**config.mk**
```make
export PLATFORM = ihp-sg13g2
export DESIGN_NAME = saturn_bus_program_sequencer
export DESIGN_NICKNAME = d
export VERILOG_FILES = /design/src/rtl/saturn_bus_program_sequencer.sv
export SDC_FILE = /design/constraint.sdc
export NUM_CORES = 1
export LEC_CHECK = 0
export BUFFER_PORTS_ARGS = -buffer_cell sg13g2_buf_4
export CAP_MARGIN = 15
export CORE_MARGIN = 25
export CORE_UTILIZATION = 35
export DETAILED_ROUTE_END_ITERATION = 12
export SLEW_MARGIN = 25
export SYNTH_ARGS = -nofsm -noshare
export SYNTH_HDL_FRONTEND = slang
export SYNTH_SLANG_ARGS = --single-unit
```
**constraint.sdc**
```tcl
create_clock -name i_clk -period 1.9 [get_ports i_clk]
set_input_delay 0.095 -clock i_clk [delete_from_list [all_inputs] [get_ports i_clk]]
set_output_delay 0.095 -clock i_clk [all_outputs]
set_load 0.02 [all_outputs]
```
**src/rtl/saturn_bus_program_sequencer.sv**
```systemverilog
// Saturn bus program sequencer: captures a 5-bit bus program from the control unit and
// replays it nibble-by-nibble onto the bus. Optional read watchdog: SATURN_BUS_WATCHDOG_EN.
module saturn_bus_program_sequencer #(
    parameter int PROG_DEPTH = 31
`ifdef SATURN_BUS_WATCHDOG_EN
    ,
    parameter int WDOG_READS = 256
`endif
) (
    input  logic       i_clk,
    input  logic       i_reset,
    input  logic [3:0] i_phases,
    input  logic       i_debug_cycle,
    input  logic [4:0] i_program_data,
    input  logic [4:0] i_program_address,
    input  logic       i_no_read,
    input  logic [3:0] i_bus_nibble,
    output logic       o_bus_strobe,
    output logic       o_bus_cmd,
    output logic [3:0] o_bus_data,
    output logic       o_bus_busy,
    output logic [3:0] o_nibble,
    output logic       o_nibble_valid,
    output logic       o_error
);

    localparam logic [4:0] IDLE_ADDR = 5'd31;
    localparam logic [3:0] PC_READ   = 4'h2;
    localparam logic [3:0] DP_READ   = 4'h3;

    typedef enum logic [1:0] {S_IDLE, S_SEND, S_READ} state_t;

    state_t     state_q, state_d;
    logic [4:0] prog_len_q, prog_len_d;
    logic [4:0] exec_ptr_q, exec_ptr_d;
    logic [4:0] last_addr_q, last_addr_d;
    logic       last_read_cmd_q, last_read_cmd_d;
    logic       strobe_q, strobe_d;
    logic       cmd_q, cmd_d;
    logic [3:0] data_q, data_d;
    logic [3:0] nibble_q, nibble_d;
    logic       valid_q, valid_d;
    logic       error_q, error_d;
`ifdef SATURN_BUS_WATCHDOG_EN
    logic [7:0] wdog_cnt_q, wdog_cnt_d;
`endif

    logic [4:0] prog_mem [PROG_DEPTH];
    logic [4:0] entry;
    logic [4:0] wr_len;
    logic       write_det;
    logic       mem_we;
    logic       phase3_unused;

    assign phase3_unused = i_phases[3];
    assign entry         = prog_mem[exec_ptr_q];
    assign wr_len        = i_program_address + 5'd1;
    assign write_det     = !i_debug_cycle && (i_program_address != last_addr_q) &&
                           (i_program_address != IDLE_ADDR);
    // Writes landing while the program is being replayed are dropped and flagged.
    assign mem_we        = write_det && (state_q != S_SEND);

    // NOTE: the program buffer has no reset; a reset only clears prog_len, which is
    // what makes stale entries unreachable. Resetting storage would cost a mux per bit.
    always_ff @(posedge i_clk) begin
        if (mem_we) begin
            prog_mem[i_program_address] <= i_program_data;
        end
    end

    // NOTE: every _d gets a hold/idle default first so no path leaves it unassigned,
    // which would otherwise infer a latch.
    always_comb begin
        state_d         = state_q;
        prog_len_d      = prog_len_q;
        exec_ptr_d      = exec_ptr_q;
        last_addr_d     = last_addr_q;
        last_read_cmd_d = last_read_cmd_q;
        strobe_d        = 1'b0;
        cmd_d           = cmd_q;
        data_d          = data_q;
        nibble_d        = nibble_q;
        valid_d         = 1'b0;
        error_d         = error_q;
`ifdef SATURN_BUS_WATCHDOG_EN
        wdog_cnt_d      = wdog_cnt_q;
`endif
        if (!i_debug_cycle) begin
            last_addr_d = i_program_address;
            if (mem_we) begin
                if (wr_len > prog_len_q) prog_len_d = wr_len;
                if (i_program_data[4]) begin
                    last_read_cmd_d = (i_program_data[3:0] == PC_READ) ||
                                      (i_program_data[3:0] == DP_READ);
                end
            end
            case (state_q)
                S_IDLE: begin
                    if (i_phases[0] && (prog_len_q != 5'd0) && !write_det) begin
                        state_d    = S_SEND;
                        exec_ptr_d = 5'd0;
                    end
                end
                S_SEND: begin
                    if (write_det) error_d = 1'b1;
                    if (i_phases[1]) begin
                        strobe_d   = 1'b1;
                        cmd_d      = entry[4];
                        data_d     = entry[3:0];
                        exec_ptr_d = exec_ptr_q + 5'd1;
                        if (exec_ptr_q == prog_len_q - 5'd1) begin
                            state_d    = last_read_cmd_q ? S_READ : S_IDLE;
                            prog_len_d = 5'd0;
                            exec_ptr_d = 5'd0;
`ifdef SATURN_BUS_WATCHDOG_EN
                            wdog_cnt_d = 8'd0;
`endif
                        end
                    end
                end
                S_READ: begin
                    // Ending the read stream wins over a same-cycle phase-2 read.
                    if (i_no_read) begin
                        state_d = S_IDLE;
                    end else if (i_phases[2]) begin
                        strobe_d = 1'b1;
                        cmd_d    = 1'b0;
                        nibble_d = i_bus_nibble;
                        valid_d  = 1'b1;
`ifdef SATURN_BUS_WATCHDOG_EN
                        wdog_cnt_d = wdog_cnt_q + 8'd1;
                        if (wdog_cnt_q == 8'(WDOG_READS - 1)) begin
                            error_d = 1'b1;
                            state_d = S_IDLE;
                        end
`endif
                    end
                end
                default: state_d = S_IDLE;
            endcase
        end
    end

    // NOTE: sequential state uses non-blocking assignments only, so every flop samples
    // the pre-edge values regardless of statement order.
    always_ff @(posedge i_clk) begin
        if (!i_reset) begin
            state_q         <= S_IDLE;
            prog_len_q      <= 5'd0;
            exec_ptr_q      <= 5'd0;
            last_addr_q     <= IDLE_ADDR;
            last_read_cmd_q <= 1'b0;
            strobe_q        <= 1'b0;
            cmd_q           <= 1'b0;
            data_q          <= 4'd0;
            nibble_q        <= 4'd0;
            valid_q         <= 1'b0;
            error_q         <= 1'b0;
`ifdef SATURN_BUS_WATCHDOG_EN
            wdog_cnt_q      <= 8'd0;
`endif
        end else begin
            state_q         <= state_d;
            prog_len_q      <= prog_len_d;
            exec_ptr_q      <= exec_ptr_d;
            last_addr_q     <= last_addr_d;
            last_read_cmd_q <= last_read_cmd_d;
            strobe_q        <= strobe_d;
            cmd_q           <= cmd_d;
            data_q          <= data_d;
            nibble_q        <= nibble_d;
            valid_q         <= valid_d;
            error_q         <= error_d;
`ifdef SATURN_BUS_WATCHDOG_EN
            wdog_cnt_q      <= wdog_cnt_d;
`endif
        end
    end

    assign o_bus_strobe   = strobe_q;
    assign o_bus_cmd      = cmd_q;
    assign o_bus_data     = data_q;
    assign o_bus_busy     = (state_q == S_SEND);
    assign o_nibble       = nibble_q;
    assign o_nibble_valid = valid_q;
    assign o_error        = error_q;

endmodule

```
==> summary.md <==
| Metric | Value |
|---|---|
| Status | finished, violations left |
| Failing checks | fanout limit |
| Total power draw | 11.27 mW |
| Worst Tran Pin Value | between 400 and 500 ps |
| Core area | roughly 47000 um2 |
| Worst path slowest cell | nand3_1 |
| Grt ovf | 0 |
| Max Clk Rate | between 600 and 700 MHz |
| Sum of negative setup slack | 0 ps |
| Htree depth | 5 |
| Final Cycle Share | 0.8747 |
| Critical Path Sink | prog_mem[26][4] |
| Total number of vias | about 6000 |
| CP Cell Sequence | inv_1, a221oi_1, o21ai_1, nor3_2, nand3_1, mux2_1 |
| Mux share of post-synthesis cell area | 0.2642 |
| # setup viols final | 0 |
| Metal3 WL | 13950 um |
| Router iterations before antenna repair | 4 |
| Num CTS Buffers | 49 |
| Clock power share | 0.334 |
| Tap Count | 0 |
| Max-fanout violation count | 1 |
| Routed wire per std cell | 28.82 um |
| First-pass GRT wire length | 46320 um |
| Worst min path class | in2reg |
| Largest net degree at the start of global routing | 17 |
| RR Startpoint | state_q[1] |
| Worst skew pair latency | 380 ps |
| Unrepaired setup endpoints after global routing | false |
| Hold Crit Depth | 4 |
| Drt drc | 0 |
| Worst EP arrival | 1920 ps |
| Leakage | around 1800 nW |
| Largest family of logic cells by synthesized area | multiplexers |
| # nets final | 1063 |
| Crit. Startpoint | state_q[1] |
| XOR/XNOR Fraction of Synth Area | 0.01024 |
| Initial antenna violation count | 0 |
| Port Buffers | 33 |
| Share of cells above drive strength 1 | 0.1066 |
| Internal | 9.417 mW |
| DRT iter0 DRCs | 254 |
| Switch Pwr | 1.850 mW |
| Die height | 270.5 um |
| Syn avg cell area | 22.75 um2 |
| Ys Warns | 1 |
| CTS tree | done |
| Die ar. | between 70000 and 80000 um2 |
| Critical path class | reg2reg |
| Synth cell types | 34 |
| Compound-Gate Fraction of Synth Area | 0.03592 |
| Switching fraction of total power | 0.1641 |
| R2R cell count | 6 |
| Pwr dens | 546.7 nW/um2 |
| Cell Rows | 57 |
| Crit path max fanout | 7 |
| Dpl hpwl | 22420 um |
| Sequential share of power | 0.582 |
| Area grow syn2layout | 21.13% |
| Metal2 Wirelength | 15510 um |
| Required time worst endpoint | 2160 ps |
| Total Wirelength | 30000 um |
| Post-route ant nets | 0 |
| #FFs+latches synth | 190 |
| CP peak stage delay | 390 ps |
| Seq/Total Area, Yosys | 0.5470 |
| CTS resizes | 0 |
| Simple-gate share of the synthesized area | 0.1020 |
| Max_cap viols | 0 |
| Diode count | 0 |
| R2r endpoint | prog_mem[26][4] |
| Clk sink count | 190 |
| I/O pin total | 35 |
| Slew Limit Headroom | 0.8182 |
| Metal4 wire len | ~540 um |
| Placer Congestion | 0.4959 |
| Post-Syn Area | between 15000 and 20000 um2 |
| Reg-to-reg slack, setup | 240 ps |
| CTS max path bufs | 3 |
| Syn Inst Count | 748 |
| VDD IR max | 0.005270 V |
| GRT Total Usage | 0.05533 |
| Max-slew violation count | 0 |
| Final min period | roughly 1700 ps |
| Final hold vios | 0 |
| Number of vias per cell | 5.772 |
| Setup Buffers After CTS | 0 |
| Die W | ~270 um |
| Combinational Power Share | 0.084 |
| Worst Skew | about 7 ps |
| Startpoint type of the worst setup path | flop |
| Clock transition at the registers of the reported paths | 30 ps |
| Starting Density | 0.3592 |
| Vias in the first global route | 6642 |
| Worst Setup End Kind | flop |
| CTS root buf | buf_8 |
power by group through the flow:
stage	clock (mW)	combinational, mW	sequential, mW
final	3.76	0.950	6.56
after global routing	3.99	1.04	6.61
after CTS	3.81	0.951	6.56
after detailed placement	0	0.923	6.61
after global placement	0	0.911	6.59
after floorplan	0	0.756	6.51
layout by cell type (no fill, tap or decap), types with 10 or more instances in the layout:
cell type	netlist	final
nor2b_1	12	12
and2_1	12	12
nand2_1	40	40
nand2b_1	28	28
a21oi_1	25	25
mux2_1	168	168
mux4_1	38	38
inv_1	17	19
buf_16	0	16
o21ai_1	27	27
dlygate4sd3_1	0	15
nor3_1	10	10
nand4_1	12	12
nand3_1	21	21
buf_1	46	64
tiehi	1	190
buf_8	2	35
nor2_1	23	23
dfrbpq_1	190	190
buf_4	5	33
sequential cells by signal, indices dropped and copies added (netlist names), 2 cells and up, named ones only:
signal	flops
o_bus_data	4
state_q	2
exec_ptr_q	5
prog_mem	155
o_nibble	4
last_addr_q	5
prog_len_q	5
cell families (layout without fill, tap and decap cells):
group                     Yosys count  count (layout)
and+or+nand+nor                   191             191
other                               1             190
buffers and inverters              85             189
AOI/OAI and AO/OA                  63              63
DFF                               190             190
muxes                             206             206
xor gates and xnor gates           12              12
worst min-delay path by stage:
stage	startpoint	endpoint	slack [ps]
after floorplan	i_bus_nibble[0]	o_nibble[0]	200
after global placement	i_bus_nibble[3]	o_nibble[3]	270
after detailed placement	i_bus_nibble[3]	o_nibble[3]	270
after CTS	i_phases[2]	o_nibble_valid	50
after global routing	i_debug_cycle	state_q[0]	70
final	i_phases[2]	o_nibble_valid	70
per-stage QoR:
step	utilization	hold WS, ps	instances	setup slack (ps)	cell area [um2]
after floorplan	-	200.8	937	567.2	18390
after global placement	0.3980	268.0	975	237.1	18850
after detailed placement	0.3980	273.6	975	213.8	18850
after CTS	0.4351	49.78	1041	201.7	20610
after global routing	0.4351	73.78	1041	42.48	20610
final	0.4351	71.42	1041	238.1	20610
cells in the mapped netlist:
cell type | n | area share
dfrbpq_1 | 190 | 0.55
mux2_1 | 168 | 0.18
buf_1 | 46 | 0.020
nand2_1 | 40 | 0.017
mux4_1 | 38 | 0.085
nand2b_1 | 28 | 0.015
o21ai_1 | 27 | 0.014
a21oi_1 | 25 | 0.013
nor2_1 | 23 | 0.0098
nand3_1 | 21 | 0.011
inv_1 | 17 | 0.0054
buf_2 | 15 | 0.0080
and2_1 | 12 | 0.0064
nand4_1 | 12 | 0.0077
nor2b_1 | 12 | 0.0064
nor3_1 | 10 | 0.0053
xnor2_1 | 9 | 0.0077
nor2_2 | 8 | 0.0051
nand2_2 | 7 | 0.0045
a22oi_1 | 5 | 0.0032
buf_4 | 5 | 0.0043
a221oi_1 | 4 | 0.0034
or2_1 | 4 | 0.0021
or3_1 | 4 | 0.0030
nand3b_1 | 3 | 0.0022
nor3_2 | 3 | 0.0029
xor2_1 | 3 | 0.0026
and3_1 | 2 | 0.0015
buf_8 | 2 | 0.0028
a21o_1 | 1 | 0.00075
a21oi_2 | 1 | 0.00085
nor4_1 | 1 | 0.00064
nor4_2 | 1 | 0.0013
tiehi | 1 | 0.00043
worst max-delay path, delay by kind of cell, from the launching register on:
kind,cells,cell delay [ps]
multiplexers,1,210
AO/OA/AOI/OAI,2,350
AND/OR/NAND/NOR,2,660
buffers and inverters,1,70
flip-flops,1,240
final cells by class:
type	count	area, um2
Tie cell	190	1379
Clock buffer	49	1504
Timing Repair Buffer	121	1299
Sequential cell	190	9308
Inverter	17	92.53
Multi-Input combinational cell	472	7018
Clock inverter	2	10.89
Fill cell	2736	26760
per-layer routing:
metal   vias up  share of wire  GRT usage
Metal1     3245              -          -
Metal2     2696           0.52     0.1306
Metal3       68           0.46    0.09411
Metal4        0          0.018          0
Metal5        -              0          0
repair_timing:
item / 4_1_cts / 5_1_grt
hold endpoints to repair: 24 / 0
hold buffers: 15 / 0
endpoints found under the setup margin: 0 / 0
No activity file was read; power rests on OpenSTA's default activity.
